$ cat config.mk
export PLATFORM = asap7
export DESIGN_NAME = conv_window
export DESIGN_NICKNAME = d
export VERILOG_FILES = /design/src/rtl/conv_pkg.sv /design/src/rtl/line_buffer.sv /design/src/rtl/conv_window.sv
export SDC_FILE = /design/constraint.sdc
export NUM_CORES = 1
export LEC_CHECK = 0
export ABC_AREA = 1
export BUFFER_PORTS_ARGS = -buffer_cell BUFx2_ASAP7_75t_R
export CAP_MARGIN = 30
export CELL_PAD_IN_SITES_DETAIL_PLACEMENT = 0
export CELL_PAD_IN_SITES_GLOBAL_PLACEMENT = 1
export CORE_AREA = 1 1 13.4 13.6
export CORNER = TC
export CTS_CLUSTER_SIZE = 28
export DETAILED_ROUTE_END_ITERATION = 7
export DIE_AREA = 0 0 14.4 14.6
export PLACE_DENSITY = 0.76
export SYNTH_ARGS = -nofsm -noshare
export SYNTH_HDL_FRONTEND = slang
export SYNTH_SLANG_ARGS = --single-unit
$ cat constraint.sdc
# times in ps, capacitances in fF
create_clock -name clk -period 320 [get_ports clk]
set_input_delay 64 -clock clk [delete_from_list [all_inputs] [get_ports clk]]
set_output_delay 64 -clock clk [all_outputs]
set_load 10 [all_outputs]
$ cat src/rtl/conv_pkg.sv
// Shared types and widths for the 3x3 convolution window generator.
package conv_pkg;

  localparam int PIX_W = 4;
  localparam int WIN_W = 36;

  typedef enum logic [1:0] {
    IDLE   = 2'd0,
    FILL   = 2'd1,
    ACTIVE = 2'd2,
    DONE   = 2'd3
  } conv_state_e;

endpackage

$ cat src/rtl/line_buffer.sv
// Pixel-wide shift register of DEPTH stages; shifts only when en is high.
module line_buffer
  import conv_pkg::*;
#(
  parameter int DEPTH = 7
) (
  input  logic             clk,
  input  logic             en,
  input  logic [PIX_W-1:0] din,
  output logic [PIX_W-1:0] dout
);

  // Contents are never reset: stale data is masked by the row/col gating upstream.
  logic [PIX_W-1:0] mem [DEPTH];

  always_ff @(posedge clk) begin
    if (en) begin
      mem[0] <= din;
      for (int i = 1; i < DEPTH; i++) begin
        mem[i] <= mem[i-1];
      end
    end
  end

  assign dout = mem[DEPTH-1];

endmodule

$ cat src/rtl/conv_window.sv
// Raster-order 3x3 window generator feeding the convolution datapath.
// Optional feature: define CONV_WINDOW_COUNT_EN to add the win_count output.
module conv_window
  import conv_pkg::*;
#(
  parameter int IMG_W = 8,
  parameter int IMG_H = 8
) (
  input  logic             clk,
  input  logic             rst,
  input  logic             frame_start,
  input  logic             pixel_valid,
  input  logic [PIX_W-1:0] pixel_in,
  output logic [WIN_W-1:0] sample_out,
  output logic             conv_en,
  output logic             frame_done,
`ifdef CONV_WINDOW_COUNT_EN
  output logic [11:0]      win_count,
`endif
  output conv_state_e      state_dbg
);

  // Handshake: a pixel is accepted on a rising edge where pixel_valid=1 and the
  // FSM is in FILL or ACTIVE with no frame_start; there is no back-pressure.

  localparam logic [5:0] COL_LAST = 6'(IMG_W - 1);
  localparam logic [5:0] ROW_LAST = 6'(IMG_H - 1);

  conv_state_e      state, state_next;
  logic [5:0]       col, row;
  logic [WIN_W-1:0] win_q, win_next;
  logic [PIX_W-1:0] lb0_out, lb1_out;
  logic             accept, emit, last_pix;

  assign accept   = pixel_valid && !frame_start && (state == FILL || state == ACTIVE);
  assign emit     = accept && (row >= 6'd2) && (col >= 6'd2);
  assign last_pix = (col == COL_LAST) && (row == ROW_LAST);
  assign state_dbg = state;

  // Shift every window row left by one column; the new right column is
  // {two rows up, one row up, incoming pixel}.
  assign win_next = {pixel_in, win_q[35:28], lb0_out, win_q[23:16], lb1_out, win_q[11:4]};

  line_buffer #(.DEPTH(IMG_W - 1)) u_lb0 (
    .clk  (clk),
    .en   (accept),
    .din  (win_q[35:32]),
    .dout (lb0_out)
  );

  line_buffer #(.DEPTH(IMG_W - 1)) u_lb1 (
    .clk  (clk),
    .en   (accept),
    .din  (win_q[23:20]),
    .dout (lb1_out)
  );

  always_comb begin
    state_next = state;
    if (frame_start) begin
      state_next = FILL;
    end else begin
      case (state)
        IDLE:   state_next = IDLE;
        FILL: begin
          if (accept && last_pix)  state_next = DONE;
          else if (emit)           state_next = ACTIVE;
        end
        ACTIVE: if (accept && last_pix) state_next = DONE;
        DONE:   state_next = IDLE;
        default: state_next = IDLE;
      endcase
    end
  end

  always_ff @(posedge clk) begin
    if (rst) begin
      state      <= IDLE;
      col        <= '0;
      row        <= '0;
      sample_out <= '0;
      conv_en    <= 1'b0;
      frame_done <= 1'b0;
    end else begin
      state      <= state_next;
      conv_en    <= emit;
      frame_done <= (state == DONE);
      if (emit) sample_out <= win_next;
      if (frame_start) begin
        col <= '0;
        row <= '0;
      end else if (accept) begin
        if (col == COL_LAST) begin
          col <= '0;
          row <= (row == ROW_LAST) ? 6'd0 : row + 6'd1;
        end else begin
          col <= col + 6'd1;
        end
      end
    end
  end

  always_ff @(posedge clk) begin
    if (accept) win_q <= win_next;
  end

`ifdef CONV_WINDOW_COUNT_EN
  always_ff @(posedge clk) begin
    if (rst || frame_start) begin
      win_count <= '0;
    end else if (emit && win_count != 12'hFFF) begin
      win_count <= win_count + 12'd1;
    end
  end
`endif

endmodule

$ cat asap7_excerpts/config.mk
# Excerpt of asap7/config.mk
# A value set with ?= is a default, which the design's own settings replace.
export DONT_USE_CELLS          = *x1p*_ASAP7* *xp*_ASAP7*
export DONT_USE_CELLS          += SDF* ICG*
export IO_PLACER_H             ?= M4
export IO_PLACER_V             ?= M5
export PLACE_DENSITY ?= 0.60
export MIN_ROUTING_LAYER       ?= M2
export MIN_CLK_ROUTING_LAYER   ?= M4
export MAX_ROUTING_LAYER       ?= M7
$ cat asap7_excerpts/tech.lef
# Excerpt of asap7/lef/asap7_tech_1x_201209.lef
LAYER M2
  TYPE ROUTING ;
  DIRECTION HORIZONTAL ;
  WIDTH 0.018 ;
  PITCH 0.045 0.036 ;
END M2
LAYER M3
  TYPE ROUTING ;
  DIRECTION VERTICAL ;
  PITCH 0.036 ;
  WIDTH 0.018 ;
END M3
LAYER M4
  TYPE ROUTING ;
  DIRECTION HORIZONTAL ;
  PITCH 0.048 ;
  WIDTH 0.024 ;
END M4
LAYER M5
  TYPE ROUTING ;
  DIRECTION VERTICAL ;
  PITCH 0.048 ;
  WIDTH 0.024 ;
END M5
LAYER M6
  TYPE ROUTING ;
  DIRECTION HORIZONTAL ;
  PITCH 0.064 ;
  WIDTH 0.032 ;
END M6
LAYER M7
  TYPE ROUTING ;
  DIRECTION VERTICAL ;
  PITCH 0.064 ;
  WIDTH 0.032 ;
  TYPE ROUTING ;
  DIRECTION VERTICAL ;
END M7
# Excerpt of asap7/lef/asap7sc7p5t_28_R_1x_220121a.lef
SITE asap7sc7p5t
  CLASS CORE ;
  SIZE 0.054 BY 0.270 ;
END asap7sc7p5t
$ cat asap7_excerpts/setRC.tcl
# Excerpt of asap7/setRC.tcl
# kohm/um and fF/um, for estimates until the routed wires are extracted.
set_layer_rc -layer M2 -resistance 4.62311E-02 -capacitance 1.84542E-01
set_layer_rc -layer M3 -resistance 3.63251E-02 -capacitance 1.53955E-01
set_layer_rc -layer M4 -resistance 2.03083E-02 -capacitance 1.89434E-01
set_layer_rc -layer M5 -resistance 1.93005E-02 -capacitance 1.71593E-01
set_layer_rc -layer M6 -resistance 1.18619E-02 -capacitance 1.76146E-01
set_layer_rc -layer M7 -resistance 1.25311E-02 -capacitance 1.47030E-01
set_wire_rc -signal -resistance 3.23151E-02 -capacitance 1.73323E-01
set_wire_rc -clock -resistance 5.13971E-02 -capacitance 1.44549E-01
$ cat asap7_excerpts/cells.lib
/* Parts of the Liberty data used for synthesis and timing (excerpt, values as in the source).
   Cells: for some kinds of gate, the type with the most instances after synthesis of run 1. It also
   covers part of the worst setup path after layout of run 1. Delay tables are given for some arcs
   of that path, cut to the rows and columns near its slews and loads. Where several tables fit an
   arc's edges, the slowest sets its delay; tables that set no delay on this path are left out. The
   other tables are samples, cut to their first index points. Units and nominal conditions, the same
   in each file, are given once. Other cells, attributes and tables are omitted. */
/* asap7/lib/NLDM/asap7sc7p5t_AO_RVT_TT_nldm_211120.lib.gz */
library (asap7sc7p5t_AO_RVT_TT_nldm_211120) {
  delay_model : table_lookup;
  capacitive_load_unit (1,ff);
  leakage_power_unit : "1pW";
  time_unit : "1ps";
  voltage_unit : "1V";
  nom_temperature : 25;
  nom_voltage : 0.7;
  operating_conditions (PVT_0P7V_25C) {
    process : 1;
    temperature : 25;
    voltage : 0.7;
  }
  lu_table_template (delay_template_7x7_x1) {
    variable_1 : input_net_transition;
    variable_2 : total_output_net_capacitance;
  }
  power_lut_template (power_template_7x7_x1) {
    variable_1 : input_transition_time;
    variable_2 : total_output_net_capacitance;
  }
  cell (AO21x1_ASAP7_75t_R) {
    area : 0.08748;
    leakage_power () {
      value : 121.333;
    }
    pin (Y) {
      direction : output;
      function : "(A1 * A2) + (B)";
      max_capacitance : 46.08;
      timing () {
        related_pin : "A1";
        timing_sense : positive_unate;
        timing_type : combinational;
        cell_fall (delay_template_7x7_x1) {
          index_1 ("40, 80, 160");
          index_2 ("1.44, 2.88, 5.76");
          values ( \
            "33.0527, 38.3962, 48.1216", \
            "40.6912, 46.1233, 55.9614", \
            "51.4268, 57.055, 66.9553" \
          );
        }
      }
      internal_power () {
        related_pin : "B";
        when : "(!A1 * !A2)";
        rise_power (power_template_7x7_x1) {
          index_1 ("5, 10, 20");
          index_2 ("0.72, 1.44, 2.88");
          values ( \
            "0.101072, 0.105126, 0.108445", \
            "0.096912, 0.100737, 0.104178", \
            "0.092836, 0.0960597, 0.100402" \
          );
        }
      }
    }
    pin (A1) {
      direction : input;
      capacitance : 0.556025;
      rise_capacitance : 0.556025;
      fall_capacitance : 0.547479;
    }
    pin (A2) {
      direction : input;
      capacitance : 0.57002;
      rise_capacitance : 0.57002;
      fall_capacitance : 0.56961;
    }
    pin (B) {
      direction : input;
      capacitance : 0.570737;
      rise_capacitance : 0.56451;
      fall_capacitance : 0.570737;
    }
  }
}
/* asap7/lib/NLDM/asap7sc7p5t_INVBUF_RVT_TT_nldm_220122.lib.gz */
library (asap7sc7p5t_INVBUF_RVT_TT_nldm_211120) {
  lu_table_template (delay_template_7x7_x1) {
    variable_1 : input_net_transition;
    variable_2 : total_output_net_capacitance;
  }
  cell (BUFx10_ASAP7_75t_R) {
    area : 0.20412;
    pin (Y) {
      direction : output;
      function : "A";
      max_capacitance : 368.64;
      timing () {
        related_pin : "A";
        timing_sense : positive_unate;
        timing_type : combinational;
        cell_rise (delay_template_7x7_x1) {
          index_1 ("10, 20");
          index_2 ("92.16, 184.32");
          values ( \
            "59.0502, 97.078", \
            "62.5371, 100.559" \
          );
        }
      }
    }
    pin (A) {
      direction : input;
      capacitance : 1.20694;
      rise_capacitance : 1.20694;
      fall_capacitance : 1.20673;
    }
  }
  cell (INVx1_ASAP7_75t_R) {
    area : 0.04374;
    leakage_power () {
      value : 51.1588;
    }
    pin (Y) {
      direction : output;
      function : "!A";
      max_capacitance : 46.08;
    }
    pin (A) {
      direction : input;
      capacitance : 0.619928;
      rise_capacitance : 0.619928;
      fall_capacitance : 0.619647;
    }
  }
}
/* asap7/lib/NLDM/asap7sc7p5t_OA_RVT_TT_nldm_211120.lib.gz */
library (asap7sc7p5t_OA_RVT_TT_nldm_211120) {
  cell (OA21x2_ASAP7_75t_R) {
    area : 0.10206;
    leakage_power () {
      value : 177.822;
    }
    pin (Y) {
      direction : output;
      function : "(A1 * B) + (A2 * B)";
      max_capacitance : 92.16;
    }
    pin (A1) {
      direction : input;
      capacitance : 0.554684;
      rise_capacitance : 0.547145;
      fall_capacitance : 0.554684;
    }
    pin (A2) {
      direction : input;
      capacitance : 0.584891;
      rise_capacitance : 0.583924;
      fall_capacitance : 0.584891;
    }
    pin (B) {
      direction : input;
      capacitance : 0.572654;
      rise_capacitance : 0.572654;
      fall_capacitance : 0.565111;
    }
  }
}
/* asap7/lib/NLDM/asap7sc7p5t_SEQ_RVT_TT_nldm_220123.lib */
library (asap7sc7p5t_SEQ_RVT_TT_nldm_220123) {
  lu_table_template (delay_template_7x7) {
    variable_1 : input_net_transition;
    variable_2 : total_output_net_capacitance;
  }
  power_lut_template (passive_power_template_7x1) {
    variable_1 : input_transition_time;
  }
  cell (DFFHQNx1_ASAP7_75t_R) {
    area : 0.2916;
    leakage_power () {
      value : 229.737;
    }
    pin (QN) {
      direction : output;
      function : "IQN";
      max_capacitance : 46.08;
      timing () {
        related_pin : "CLK";
        timing_sense : non_unate;
        timing_type : rising_edge;
        cell_fall (delay_template_7x7) {
          index_1 ("10, 20, 40");
          index_2 ("2.88, 5.76");
          values ( \
            "60.6831, 73.1098", \
            "63.9543, 76.3841", \
            "69.5821, 82.014" \
          );
        }
      }
    }
    pin (CLK) {
      direction : input;
      capacitance : 0.474736;
      rise_capacitance : 0.474467;
      fall_capacitance : 0.474736;
      internal_power () {
        when : "(!D * !QN)";
        fall_power (passive_power_template_7x1) {
          index_1 ("5, 10, 20");
          values ( \
            "0.573837, 0.570405, 0.564506" \
          );
        }
      }
    }
    pin (D) {
      direction : input;
      capacitance : 0.558822;
      rise_capacitance : 0.558822;
      fall_capacitance : 0.555706;
    }
    ff (IQN,IQNN) {
      clocked_on : "CLK";
      next_state : "!D";
    }
  }
}
/* asap7/lib/NLDM/asap7sc7p5t_SIMPLE_RVT_TT_nldm_211120.lib.gz */
library (asap7sc7p5t_SIMPLE_RVT_TT_nldm_211120) {
  lu_table_template (delay_template_7x7_x1) {
    variable_1 : input_net_transition;
    variable_2 : total_output_net_capacitance;
  }
  cell (NAND2x2_ASAP7_75t_R) {
    area : 0.1458;
    pin (Y) {
      direction : output;
      function : "(!A) + (!B)";
      max_capacitance : 92.16;
      timing () {
        related_pin : "B";
        timing_sense : negative_unate;
        timing_type : combinational;
        cell_rise (delay_template_7x7_x1) {
          index_1 ("10, 20, 40");
          index_2 ("1.44, 2.88");
          values ( \
            "10.295, 13.3457", \
            "13.4508, 16.9193", \
            "17.9853, 22.6464" \
          );
        }
      }
    }
    pin (A) {
      direction : input;
      capacitance : 1.92205;
      rise_capacitance : 1.92205;
      fall_capacitance : 1.84754;
    }
    pin (B) {
      direction : input;
      capacitance : 2.03952;
      rise_capacitance : 2.03814;
      fall_capacitance : 2.03952;
    }
  }
  cell (NOR2x1_ASAP7_75t_R) {
    area : 0.08748;
    leakage_power () {
      value : 82.0628;
    }
    pin (Y) {
      direction : output;
      function : "(!A * !B)";
      max_capacitance : 46.08;
    }
    pin (A) {
      direction : input;
      capacitance : 1.00136;
      rise_capacitance : 0.963743;
      fall_capacitance : 1.00136;
    }
    pin (B) {
      direction : input;
      capacitance : 1.01718;
      rise_capacitance : 1.01718;
      fall_capacitance : 1.01471;
    }
  }
  cell (XOR2x2_ASAP7_75t_R) {
    area : 0.16038;
    pin (Y) {
      direction : output;
      function : "(A * !B) + (!A * B)";
      max_capacitance : 92.16;
      timing () {
        related_pin : "A";
        timing_sense : positive_unate;
        timing_type : combinational;
        when : "!B";
        cell_fall (delay_template_7x7_x1) {
          index_1 ("20, 40, 80");
          index_2 ("1.44, 2.88");
          values ( \
            "30.7629, 34.3756", \
            "37.2892, 40.904", \
            "47.2866, 51.0769" \
          );
        }
      }
    }
    pin (A) {
      direction : input;
      capacitance : 0.920837;
      rise_capacitance : 0.839147;
      fall_capacitance : 0.920837;
    }
    pin (B) {
      direction : input;
      capacitance : 0.972031;
      rise_capacitance : 0.972031;
      fall_capacitance : 0.964337;
    }
  }
}
; After elaboration in Yosys (flattened, before gate mapping)
; Memories as Yosys holds them, arrays and structs flattened.
; Cells that the tools add are included.
[classes]
addsub = 2
order_cmp = 2
n_eq_ne = 9
mux = 9
n_reduce_logical = 14
[ops]
columns = operator, n
row1 = $add 6x1->6 const B, 2
row2 = $eq 6x3->1 const B, 2
row3 = $ge 6x2->1 const B, 2
row4 = $mux 6, 2
row5 = $logic_and 1x1->1, 6
row6 = $mux 2, 3
row7 = $ne 3x2->1 const B, 2
row8 = $pmux 2 s3, 1
row9 = $reduce_and 2->1, 3
row10 = $eq 2x2->1 const B, 2
row11 = $ne 4x3->1 const B, 1
row12 = $reduce_or 2->1, 2
row13 = $mux 1, 3
row14 = $eq 2x1->1 const B, 1
row15 = $logic_not 2->1, 1
row16 = $ne 2x1->1 const B, 1
row17 = $logic_not 1->1, 1
row18 = $logic_or 1x1->1, 1
[totals]
reg_bits = 88
mem_bits_rw = 56
input_bits = 8
out_inout_bits = 40
word_cells = 46
memories = 2
[memory_table]
columns = memory, words, word_bits, rd, rd_ports_with_merged_regs, wr, line
row1 = u_lb0.mem, 7, 4, 7, 0, 7, line_buffer.sv:14  ; logic [PIX_W-1:0] mem [DEPTH];
row2 = u_lb1.mem, 7, 4, 7, 0, 7, line_buffer.sv:14

; Logic depth before layout (Yosys ltp)
; Gate-level depths: netlist of run 1.
[depth]
word_depth = 9
mapped_depth = 8
depth_no_buf = 8

; Modules after synthesis
; A second synthesis of run 1 with hierarchy kept.
[unflattened]
cells_unflattened = 647
hier_area_um2 = 88.355
[modules_own_cells]
columns = module, instances, cells_each, area_each_um2, seq_area_each_um2
row1 = conv_window, 1, 361, 46.627, 22.162
row2 = line_buffer, 2, 143, 20.864, 8.165

; Worst setup path before layout of run 1
; OpenSTA, ideal clock, no wires.
[synth_path]
kind = register to register
startpoint = register state[0] (netlist: state_dbg[0])
endpoint = register sample_out[9]
setup_time_ps = 18.0
t_arrival_ps = 232.7
t_required_ps = 302.0
path_slack_ps = 69.3
path_stages_with_launch = 8
path_buffers = 1
period_less_slack_ps = 250.7
path_cell_list = DFFHQNx1 XOR2x2 NAND2x2 INVx2 NAND2x2 BUFx3 AOI21x1 OA21x2
[synth_between]
elab_chain_len = 5
elab_cells_between_ends = 6
cone_classes = eq/ne (2) / reduce/logical (4)
[synth_lines]
columns = element, line
row1 = start: declaration, conv_window.sv:29  ; conv_state_e state, state_next;
row2 = start signal: assignment, conv_window.sv:85  ; state <= state_next;
row3 = $eq 2x1->1 / $eq 2x2->1 (equally long branches), conv_window.sv:35  ; assign accept = pixel_valid && !frame_start && (state == FILL || state == ACTIVE);
row4 = $logic_or 1x1->1 (*), conv_window.sv:35
row5 = $logic_and 1x1->1 (*), conv_window.sv:35
row6 = $logic_and 1x1->1 (*) (2 in a row), conv_window.sv:36  ; assign emit = accept && (row >= 6'd2) && (col >= 6'd2);
row7 = end signal: assignment, conv_window.sv:88  ; if (emit) sample_out <= win_next;
row8 = end: declaration, conv_window.sv:14  ; output logic [WIN_W-1:0] sample_out,
; Mark *: on every way between the ends. The rest lies on a longest branch, timed or not.
; A chain may end at the register's enable or synchronous reset.

; Worst setup path in the final report of run 1
[layout_path]
startpoint = register state[0] (netlist: state_dbg[0])
endpoint = register row[3]
[layout_between]
elab_chain_len = 4
elab_cells_between_ends = 5
cone_classes = eq/ne (2) / reduce/logical (3)
[layout_lines]
columns = element, line
row1 = $eq 2x1->1 / $eq 2x2->1 (equally long branches), conv_window.sv:35
row2 = $logic_or 1x1->1 (*), conv_window.sv:35
row3 = $logic_and 1x1->1 (*), conv_window.sv:35
row4 = $reduce_and 2->1 (no source line) (*), --
row5 = end signal: assignment, conv_window.sv:95  ; row <= (row == ROW_LAST) ? 6'd0 : row + 6'd1;
row6 = end: declaration, conv_window.sv:30  ; logic [5:0] col, row;
; Marked as above.

; Cells and area after synthesis of run 1, for the excerpt's cell types
[synth_cell_usage]
columns = lib_cell, n, area_um2
row1 = DFFHQNx1, 124, 36.158
row2 = INVx1, 95, 4.155
row3 = AO21x1, 79, 6.911
row4 = NOR2x1, 74, 6.474
row5 = OA21x2, 38, 3.878
row6 = XOR2x2, 2, 0.321
row7 = NAND2x2, 2, 0.292
row8 = types not in the excerpt (16), 123, 12.612
row9 = total, 537, 70.800

; Worst setup path after layout of run 1, arc by arc
; Loads are pin plus wire capacitance. Wire resistance can move a delay away from a plain table lookup.
[layout_path_start]
kind = register to register
launch_clock_arrival_ps = 80.8
[layout_arcs]
columns = lib_cell, arc, edge_in_out, wire_delay_in_ps, input_slew_ps, fanout, load_cap_fF, arc_delay_ps, t_out_ps
row1 = DFFHQNx1, CLK->QN, rise->fall, 0.0, 13.6, 3, 2.91, 61.9, 142.8
row2 = XOR2x2, A->Y, fall->fall, 0.2, 35.5, 2, 2.85, 39.2, 182.1
row3 = NAND2x2, B->Y, fall->rise, 0.3, 17.1, 2, 2.64, 15.2, 197.7
row4 = BUFx10, A->Y, rise->rise, 0.2, 19.0, 101, 92.37, 44.5, 242.4
row5 = NOR2x1, A->Y, rise->fall, 5.6, 104.7, 6, 5.12, 53.1, 301.0
row6 = AO21x1, A1->Y, fall->fall, 0.2, 60.9, 1, 1.52, 37.3, 338.5
row7 = NOR3x1, A->Y, fall->rise, 0.1, 16.6, 1, 0.80, 12.4, 351.1
[layout_capture]
t_arrival_ps = 351.2
t_required_ps = 386.4
path_slack_ps = 35.3

==> impl_metrics.csv, run 1 <==
group,metric,value,unit
synth,avgSynthCellArea,0.132,µm²
detailed_routing,via_count,4056,
setup_path,endpoint_kind,"flip-flop",
detailed_routing,drc,0,
timing,final-hold-violation-count,0,
cells_and_area,layout-area-overhead-vs-synth,14.3,%
clocking,postCtsSetupBuffers,0,
hold_path,holdCritStartpoint,"pixel_in[1]",
floorplanning,fp.coreArea,154,µm²
clocking,cts_resized,0,
floorplanning,row_count,46,
floorplanning,start_util,0.461,
synth,ys.flop_type,"DFFHQNx1",
setup_path,reg2reg_depth,6,
floorplanning,die_w,14.4,µm
run,drv_cap,0,
pwr,p_switching,0.306,mW
clocking,cts.sinks,124,
pwr,intPower,1.00,mW
synth,seq_area_frac_synth,0.511,
detailed_routing,antenna_left,0,
synth,yosys.area.top_type_share,0.511,
placed_design,place_congestion,0.500,
detailed_routing,first_pass_iters,4,
cells_and_area,drive_gt1_frac,0.228,
setup_path,cp-start-kind,"flip-flop",
synth,synthCells,537,
clocking,cts_hold_buf,0,
synth,synth.area.top_cells,"DFFHQNx1 (51%), AO21x1 (9.8%), NOR2x1 (9.1%)",
global_routing,grtUsageTotal,0.0653,
setup_path,worstPathArrival,351,ps
placed_design,dp_hpwl,720,µm
cells_and_area,instances_no_fill,688,
timing,slew_viol_final,0,
clocking,cts_tree,"built",
synth,synthArstFlopShare,0,
pwr,finalPower,1.31,mW
synth,synth_cell_types,23,
clocking,root_buffer,"BUFx4",
synth,ys_seq_elements,124,
pwr,leakage,74.9,nW
detailed_routing,routed_wl,1.04,mm
cells_and_area,nets,592,
timing,finalSetupViolations,0,
setup_path,rr_startpoint,"state_dbg[0]",
clocking,clkSlewWorstSetupHoldPaths,14,ps
floorplanning,die_y,14.6,µm
synth,ys_warn_count,1,
cells_and_area,n_fill_cell,820,
global_routing,grt_max_degree,102,
global_routing,grt_pass1_wl,1.76,mm
pwr,pwr-share-comb,0.117,
setup_path,rr_endpoint,"row[3]",
timing,fmax,3.51,GHz
detailed_routing,viasPerCell,5.90,
timing,tns,0,ps
timing,finalCriticalPeriod,285,ps
detailed_routing,wl_per_cell,1.51,µm
synth,synth.cell_area,70.8,µm²
setup_path,crit_start,"state_dbg[0]",
setup_path,critPathRequiredTime,386,ps
pwr,ir_drop,0.00407,V
clocking,clk_path_buf_depth,2,
setup_path,critPathMaxFanout,101,
pwr,swShare,0.234,
detailed_routing,drt_iter0_markers,121,
pwr,powerDensity,16200,nW/µm²
synth,yosysTopAreaCell,"DFFHQNx1",
hold_path,min_path_type,"input port to flip-flop",
pwr,seqPwrFrac,0.502,
global_routing,gr-total-overflow,0,
floorplanning,dieArea,210,µm²
cells_and_area,diodes,0,
timing,fin_worst_skew,7.58,ps
global_routing,grt_pass1_vias,3891,
timing,hold_slack,7.39,ps
placed_design,dp.cells,657,
timing,tightest_slew,153,ps
placed_design,io_buffer_count,47,
synth,synthesis.nets,545,
setup_path,cp-endpoint,"row[3]",
timing,rsz0062_at_grt,"false",
clocking,cts_max_level,4,
timing,min_period_over_period,0.890,
clocking,clock_latency,85,ps
floorplanning,io_pins,48,
setup_path,r2r_setup_slack,35,ps
timing,slew_headroom,0.523,
pwr,pwr-share-clk,0.382,
clocking,cts_buffers,17,
outcome,status,"completed",
setup_path,crit_type,"flip-flop to flip-flop",
## how the worst min path moves through the flow
| stage | depth (start not counted) | endpoint | slack, ps |
|---|---|---|---|
| 2_1_floorplan | 1 | u_lb0.mem[5][0] | 50 |
| 3_3_place_gp | 1 | u_lb0.mem[5][0] | 51 |
| 3_5_place_dp | 1 | u_lb0.mem[5][2] | 51 |
| 4_1_cts | 2 | sample_out[33] | 4 |
| 5_1_grt | 2 | sample_out[33] | 2 |
| 6_report | 2 | sample_out[33] | 7 |
## registers in the layout (all words and copies together), names as in the netlist
signal	cells
sample_out	36
win_q	32
u_lb0.mem	20
u_lb1.mem	20
col	6
row	6
state_dbg	2
conv_en	1
frame_done	1
## cell type report
cell class              count  area, µm²  share of cell area
repair buffers             57       4.53              0.0560
clock buffers              29       5.16              0.0638
inverters                  96       4.21              0.0521
well taps                  92       2.68              0.0332
flip-flops and latches    124       36.2               0.447
multi-input cells         288       28.0               0.346
clock inverters             2      0.146             0.00180
## stage by stage
step	utilization	worst slack, ps	area [µm²]
after CTS	0.527	25.9	80.9
after detailed placement	0.492	2.03	75.6
after floorplan	-	69.3	70.8
after global placement	0.492	5.49	75.6
after global routing	0.527	23.7	80.9
final	0.527	35.3	80.9
## critical path, stage by stage (launching register included)
cell and delay (ps):
DFFHQNx1 62, XOR2x2 39, NAND2x2 15, BUFx10 45, NOR2x1 53, AO21x1 37, NOR3x1 12
## layout by cell type, fill, tap and decap left out
| master | netlist | layout |
|---|---|---|
| AND3x1 | 11 | 11 |
| BUFx3 | 5 | 7 |
| INVx1 | 95 | 95 |
| BUFx4f | 1 | 6 |
| NOR2x1 | 74 | 74 |
| BUFx10 | 0 | 22 |
| NAND2x2 | 2 | 2 |
| AND2x2 | 3 | 3 |
| OA21x2 | 38 | 38 |
| AOI21x1 | 45 | 45 |
| AO21x1 | 79 | 79 |
| NAND2x1 | 13 | 13 |
| OR3x1 | 1 | 1 |
| INVx3 | 0 | 2 |
| NAND3x1 | 2 | 2 |
| NOR3x1 | 2 | 2 |
| BUFx6f | 1 | 2 |
| INVx2 | 1 | 1 |
| XOR2x2 | 2 | 2 |
| OR2x2 | 2 | 2 |
| OAI21x1 | 14 | 14 |
| BUFx4 | 2 | 1 |
| DFFHQNx1 | 124 | 124 |
| BUFx2 | 19 | 48 |
## cell usage after synthesis, types with 3 or more instances
cell	instances
AND2x2	3
INVx1	95
AOI21x1	45
NAND2x1	13
AND3x1	11
AO21x1	79
BUFx2	19
DFFHQNx1	124
NOR2x1	74
BUFx3	5
OA21x2	38
OAI21x1	14
## metal layers
metal | GRT usage | routed length [µm] | vias up
M1 | - | - | 1782
M2 | 0.144 | 459 | 2122
M3 | 0.121 | 477 | 115
M4 | 0.0282 | 67 | 37
M5 | 0.0269 | 35 | 0
M6 | 0 | 0 | 0
M7 | 0 | 0 | -
## power by group through the flow
stage,registers [mW],clock network (mW),logic [mW]
floorplan,0.666,0,0.140
global placement,0.671,0,0.152
detailed placement,0.671,0,0.153
CTS,0.658,0.507,0.155
global route,0.661,0.520,0.164
finish,0.657,0.500,0.153
## kinds of logic (layout without fill, tap and decap cells)
group | after synthesis | in the layout | synth area share
AND/OR/NAND/NOR | 110 | 110 | 0.142
AO/OA/AOI/OAI | 176 | 176 | 0.250
flip-flops | 124 | 124 | 0.511
XOR/XNOR | 2 | 2 | 0.00453
buffers and inverters | 125 | 184 | 0.0935
Power figures use the tool's default switching activity.
==> inputs of run 2 (changes only) <==
--- a/config.mk
+++ b/config.mk
@@ -15,6 +15,7 @@
 export CTS_CLUSTER_SIZE = 28
 export DETAILED_ROUTE_END_ITERATION = 7
 export DIE_AREA = 0 0 14.4 14.6
+export MAX_ROUTING_LAYER = M5
 export PLACE_DENSITY = 0.76
 export SYNTH_ARGS = -nofsm -noshare
 export SYNTH_HDL_FRONTEND = slang
==> run 2 against run 1 <==
Fmax is 5.8% higher. Sequential power about the same. Die area is the same. Final cell count did not move. Global-route usage grew 1.8 points. Utilization down 0.13 points. Critical path type is now flip-flop to output pin. Critical endpoint is now state_dbg[0]. Largest cell class unchanged.
==> impl_metrics.csv, run 2 (synthesis gave the netlist of run 1 again) <==
group,metric,value,unit
global_routing,gr-total-overflow,0,
floorplanning,die_y,14.6,µm
timing,fmax,3.72,GHz
setup_path,crit_type,"flip-flop to output pin",
setup_path,worstPathArrival,205,ps
cells_and_area,multi_input_area,28.1,µm²
floorplanning,fp.coreArea,154,µm²
timing,rsz0062_at_grt,"false",
detailed_routing,drt-m2-wl,470,µm
detailed_routing,wl_m3,459,µm
placed_design,place_ws,0.508,ps
pwr,swShare,0.237,
pwr,powerDensity,15900,nW/µm²
placed_design,dp_hpwl,699,µm
setup_path,max_stage_delay,61,ps
cells_and_area,seqCellArea,36.2,µm²
clocking,cts.sinks,124,
clocking,cts_buffers,17,
cells_and_area,n_fill_cell,826,
timing,tns,0,ps
setup_path,cp_cell_sequence,"INVx1 -> BUFx2",
timing,worst_slack,50.9,ps
clocking,postCtsSetupBuffers,0,
clocking,root_buffer,"BUFx4",
clocking,cts_tree,"built",
detailed_routing,antenna_left,0,
global_routing,grt_pass1_vias,3855,
cells_and_area,largest_reg_flops,36,
timing,finalSetupViolations,0,
floorplanning,die_w,14.4,µm
clocking,cts_max_level,4,
global_routing,grt_max_degree,102,
setup_path,endpoint_kind,"output pin",
setup_path,cp-start-kind,"flip-flop",
cells_and_area,layout_common_cells,"DFFHQNx1 (124), INVx1 (95), AO21x1 (79)",
setup_path,critPathRequiredTime,256,ps
clocking,cts_hold_buf,0,
cells_and_area,top_regs,"sample_out: 36 flops, win_q: 32 flops",
detailed_routing,via_count,4030,
pwr,ir_drop,0.00413,V
cells_and_area,layout-area-overhead-vs-synth,14.0,%
global_routing,grt_pass1_wl,1.74,mm
timing,min_period_over_period,0.841,
timing,slew_headroom,0.511,
detailed_routing,wl_per_cell,1.48,µm
pwr,pwr-share-comb,0.119,
timing,slew_viol_final,0,
placed_design,place_congestion,0.535,
timing,tightest_slew,157,ps
cells_and_area,nets,591,
detailed_routing,viasPerCell,5.86,
clocking,cts_resized,0,
timing,final-hold-violation-count,0,
setup_path,slowest_stage,"DFFHQNx1",
pwr,p_switching,0.304,mW
detailed_routing,m4_length,52,µm
cells_and_area,regMostFlops,"sample_out",
cells_and_area,drive_gt1_frac,0.230,
detailed_routing,dr.max_layer_used,"M5",
detailed_routing,drc,0,
pwr,pwr-share-clk,0.370,
timing,fin_worst_skew,4.71,ps
pwr,seqPwrFrac,0.511,
cells_and_area,diodes,0,
clocking,clkSlewWorstSetupHoldPaths,14,ps
cells_and_area,layout.cells.most_common,"DFFHQNx1",
outcome,status,"completed",
timing,finalCriticalPeriod,269,ps
setup_path,critPathMaxFanout,3,
clocking,clock_latency,82,ps
floorplanning,row_count,46,
hold_path,min_path_type,"input port to flip-flop",
clocking,clk_path_buf_depth,2,
placed_design,io_buffer_count,47,
detailed_routing,drt_iter0_markers,111,
run,drv_cap,0,
floorplanning,dieArea,210,µm²
global_routing,grtUsageTotal,0.0832,
detailed_routing,routed_wl,1.02,mm
pwr,intPower,0.980,mW
floorplanning,start_util,0.461,
detailed_routing,first_pass_iters,4,
floorplanning,io_pins,48,
pwr,leakage,74.3,nW
==> run 2: power groups by stage <==
| stage | registers (mW) | clock network [mW] | logic [mW] |
|---|---|---|---|
| 6_report | 0.656 | 0.476 | 0.153 |
| 2_1_floorplan | 0.666 | 0 | 0.140 |
| 4_1_cts | 0.657 | 0.482 | 0.154 |
| 3_3_place_gp | 0.671 | 0 | 0.152 |
| 5_1_grt | 0.661 | 0.499 | 0.164 |
| 3_5_place_dp | 0.671 | 0 | 0.153 |
==> run 2: final cells by class <==
class,instances,area share
Clock buffer,29,0.0602
Multi-Input combinational cell,288,0.348
Clock inverter,3,0.00271
Sequential cell,124,0.448
Timing Repair Buffer,56,0.0558
Inverter,96,0.0522
Tap cell,92,0.0332
==> run 2: path summary, 6_finish.rpt <==
| path | slack (ps) | endpoint | startpoint | cells after the start |
|---|---|---|---|---|
| worst max-delay path | 51 | state_dbg[0] | state_dbg[0] | 2 |
| worst min-delay path | 8 | sample_out[33] | pixel_in[1] | 2 |
| worst max register to register | 54 | row[1] | state_dbg[0] | 6 |
| worst min register to register | 48 | u_lb0.mem[5][2] | u_lb0.mem[4][2] | 1 |
==> run 2: routing by layer <==
layer  vias up  track usage
M5           0       0.0271
M7           -            -
M1        1781            -
M3         113        0.116
M6           0            -
M4          38       0.0237
M2        2098        0.148
==> run 2: through the flow <==
step | power [mW] | hold WS (ps) | std cells | cell area (µm²) | utilization
final | 1.28 | 7.66 | 688 | 80.7 | 0.526
after global routing | 1.32 | 1.37 | 688 | 80.7 | 0.526
after CTS | 1.29 | 4.72 | 688 | 80.7 | 0.525
after detailed placement | 0.824 | 51.5 | 656 | 75.6 | 0.492
after global placement | 0.823 | 51.0 | 656 | 75.6 | 0.492
after floorplan | 0.806 | 50.1 | 537 | 70.8 | -
==> run 2: critical path: cells and delay by family, from the launching register on <==
family	cells	cell delay, ps
flip-flops	1	61
buffers and inverters	2	62
==> inputs of run 3 (changes only) <==
--- a/config.mk
+++ b/config.mk
@@ -5,18 +5,18 @@
 export SDC_FILE = /design/constraint.sdc
 export NUM_CORES = 1
 export LEC_CHECK = 0
-export ABC_AREA = 1
+export ABC_AREA = 0
 export BUFFER_PORTS_ARGS = -buffer_cell BUFx2_ASAP7_75t_R
 export CAP_MARGIN = 30
 export CELL_PAD_IN_SITES_DETAIL_PLACEMENT = 0
 export CELL_PAD_IN_SITES_GLOBAL_PLACEMENT = 1
-export CORE_AREA = 1 1 13.4 13.6
+export CORE_AREA = 1 1 13.3 13.5
 export CORNER = TC
 export CTS_CLUSTER_SIZE = 28
 export DETAILED_ROUTE_END_ITERATION = 7
-export DIE_AREA = 0 0 14.4 14.6
+export DIE_AREA = 0 0 14.3 14.5
 export MAX_ROUTING_LAYER = M5
-export PLACE_DENSITY = 0.76
+export PLACE_DENSITY = 0.77
 export SYNTH_ARGS = -nofsm -noshare
 export SYNTH_HDL_FRONTEND = slang
 export SYNTH_SLANG_ARGS = --single-unit
==> constraint.sdc (replaced) <==
# times in ps, capacitances in fF
create_clock -name clk -period 280 [get_ports clk]
set_input_delay 56 -clock clk [delete_from_list [all_inputs] [get_ports clk]]
set_output_delay 56 -clock clk [all_outputs]
set_load 10 [all_outputs]
==> run 3 against run 2 <==
Wire length grew 7.3%. Critical path depth grew 4. Clock-buffer cell count is the same. Largest power group unchanged.
==> impl_metrics.csv, run 3 <==
group,metric,value,unit
synth,synth.area.top_cells,"DFFHQNx1 (51%), NAND2x1 (6.5%), OA211x2 (5.9%)",
timing,hold_slack,8.02,ps
cells_and_area,instances_no_fill,684,
setup_path,slowest_stage,"OR5x1",
detailed_routing,drt_iter0_markers,98,
synth,synthArstFlopShare,0,
clocking,cts_buffers,17,
setup_path,crit_type,"flip-flop to flip-flop",
cells_and_area,nets,588,
pwr,seqPwrFrac,0.500,
pwr,swShare,0.220,
detailed_routing,antenna_left,0,
pwr,pwr-share-comb,0.102,
synth,yosysTopAreaCell,"DFFHQNx1",
timing,finalCriticalPeriod,273,ps
pwr,pwr-share-clk,0.399,
timing,finalSetupViolations,0,
placed_design,io_buffer_count,47,
clocking,root_buffer,"BUFx4",
timing,slew_viol_final,0,
clocking,cts_max_level,4,
synth,ys.flop_type,"DFFHQNx1",
synth,synth-compound-area-share,0.193,
synth,synth.cell_area,71.2,µm²
setup_path,critPathRequiredTime,354,ps
detailed_routing,wl_per_cell,1.60,µm
timing,fin_worst_skew,4.89,ps
detailed_routing,viasPerCell,6.15,
timing,final-hold-violation-count,0,
timing,fmax,3.66,GHz
cells_and_area,layout_common_cells,"DFFHQNx1 (124), INVx1 (84), NAND2x1 (53)",
placed_design,dp.cells,649,
timing,tightest_slew,59.8,ps
cells_and_area,seqCellArea,36.2,µm²
global_routing,grt_max_degree,56,
setup_path,cp-start-kind,"flip-flop",
clocking,clkSlewWorstSetupHoldPaths,13,ps
clocking,clock_latency,82,ps
placed_design,place_congestion,0.534,
clocking,clk_path_buf_depth,2,
clocking,cts.sinks,124,
setup_path,crit_buf_inv,2,
synth,yosys.area.top_type_share,0.508,
global_routing,grt_pass1_wl,1.85,mm
setup_path,path_delay_family,"simple AND/OR/NAND/NOR gates",
cells_and_area,top_regs,"sample_out: 36 flops, win_q: 32 flops",
detailed_routing,via_count,4204,
synth,synthesis.nets,529,
synth,ys_warn_count,1,
synth,synthXorXnorAreaFrac,0.00696,
floorplanning,row_count,46,
floorplanning,die_w,14.3,µm
synth,seq_area_frac_synth,0.508,
outcome,status,"completed",
detailed_routing,wl_m3,521,µm
cells_and_area,largest_reg_flops,36,
cells_and_area,regMostFlops,"sample_out",
synth,synth_comb_area_leader,"simple AND/OR/NAND/NOR gates",
pwr,leakage,83.8,nW
synth,avgSynthCellArea,0.137,µm²
cells_and_area,layout-area-overhead-vs-synth,16.6,%
floorplanning,die_y,14.5,µm
timing,worst_slack,6.71,ps
floorplanning,start_util,0.468,
setup_path,worstPathArrival,347,ps
placed_design,dp_hpwl,728,µm
clocking,cts_tree,"built",
hold_path,min_path_type,"input port to flip-flop",
cells_and_area,drive_gt1_frac,0.410,
pwr,intPower,1.17,mW
detailed_routing,first_pass_iters,3,
detailed_routing,routed_wl,1.09,mm
cells_and_area,diodes,0,
setup_path,endpoint_kind,"flip-flop",
timing,rsz0062_at_grt,"true",
pwr,ir_drop,0.00460,V
placed_design,place_ws,16.1,ps
global_routing,grtUsageTotal,0.0888,
synth,yosysMostFrequentCell,"DFFHQNx1",
setup_path,cp_cell_sequence,"BUFx3 -> XNOR2x1 -> OR5x1 -> BUFx10 -> OR2x2 -> OA211x2",
global_routing,grt_pass1_vias,4196,
synth,synth_cell_types,30,
floorplanning,dieArea,207,µm²
floorplanning,io_pins,48,
detailed_routing,drt-m2-wl,480,µm
pwr,powerDensity,18100,nW/µm²
synth,synthCells,521,
synth,netlist_top_cells_count,"DFFHQNx1 (124), INVx1 (84), NAND2x1 (53), AND2x2 (40), OA21x2 (40)",
pwr,p_switching,0.330,mW
run,drv_cap,0,
setup_path,max_stage_delay,54,ps
synth,synthAdderAreaFrac,0,
detailed_routing,drc,0,
timing,slew_headroom,0.813,
timing,min_period_over_period,0.976,
cells_and_area,layout.cells.most_common,"DFFHQNx1",
cells_and_area,n_fill_cell,770,
synth,ys_seq_elements,124,
synth,synth_simple_gate_area_share,0.203,
cells_and_area,multi_input_area,28.7,µm²
floorplanning,fp.coreArea,152,µm²
detailed_routing,m4_length,53,µm
global_routing,gr-total-overflow,0,
setup_path,critPathMaxFanout,36,
pwr,finalPower,1.50,mW
-- run 3: cell count changes after synthesis, sizes merged, moves of 12 or more --
| cell | delta |
|---|---|
| NOR2 | -68 |
| NAND2 | +38 |
| OR2 | +19 |
| AOI21 | -12 |
| OAI21 | -13 |
| AND2 | +37 |
| OA211 | +36 |
| INV | -12 |
| AO21 | -69 |
-- run 3: stage by stage --
stage	utilization	TNS, ps	instance area, µm²
after CTS	0.544	0	82.8
after floorplan	-	0	71.2
after detailed placement	0.505	0	76.9
after global placement	0.505	0	76.9
after global routing	0.545	-2.40	83.0
final	0.545	0	83.0
-- run 3: worst min-delay path: cells and delay by family --
family	cells	cell delay (ps)
buffers and inverters	2	34
AND/OR/NAND/NOR	1	12
-- run 3: final cells by class --
type,count,area share
clock buffers,29,0.0657
clock inverters,2,0.00176
inverters,84,0.0443
multi-input cells,283,0.346
flip-flops and latches,124,0.436
well taps,92,0.0323
repair buffers,70,0.0745
-- run 3: power groups by stage --
stage / Clock (mW) / Sequential, mW / Combinational (mW)
2_1_floorplan: 0 / 0.760 / 0.136
3_3_place_gp: 0 / 0.766 / 0.149
3_5_place_dp: 0 / 0.766 / 0.151
4_1_cts: 0.606 / 0.751 / 0.153
5_1_grt: 0.624 / 0.756 / 0.163
6_report: 0.599 / 0.750 / 0.153
-- run 3: cell families after synthesis --
family,count (synthesis)
compound gates,123
xor+xnor,3
buf+inv,114
flops,124
simple gates,157
-- run 3: worst paths after layout --
check | end | slack, ps | start | cells past startpoint
worst max-delay path | sample_out[0] | 7 | state_dbg[1] | 6
worst min-delay path | conv_en | 8 | rst | 3
worst max register to register | sample_out[0] | 7 | state_dbg[1] | 6
worst min register to register | u_lb1.mem[4][1] | 52 | u_lb1.mem[4][1] | 1
-- run 3: timing repair --
action                                  CTS  global route
endpoints found under the setup margin    2            19
cloned                                    0             0
endpoints found under the hold margin     1             0
hold buffers                              1             0
setup buffers                             2             1
resized for setup                         2             5
-- run 3: routing by layer --
layer,vias to the layer above,part of all wire,global-route usage
M1,1801,-,-
M2,2245,0.44,0.149
M3,120,0.48,0.133
M4,38,0.049,0.0230
M5,0,0.034,0.0299
M6,0,0,-
M7,-,0,-
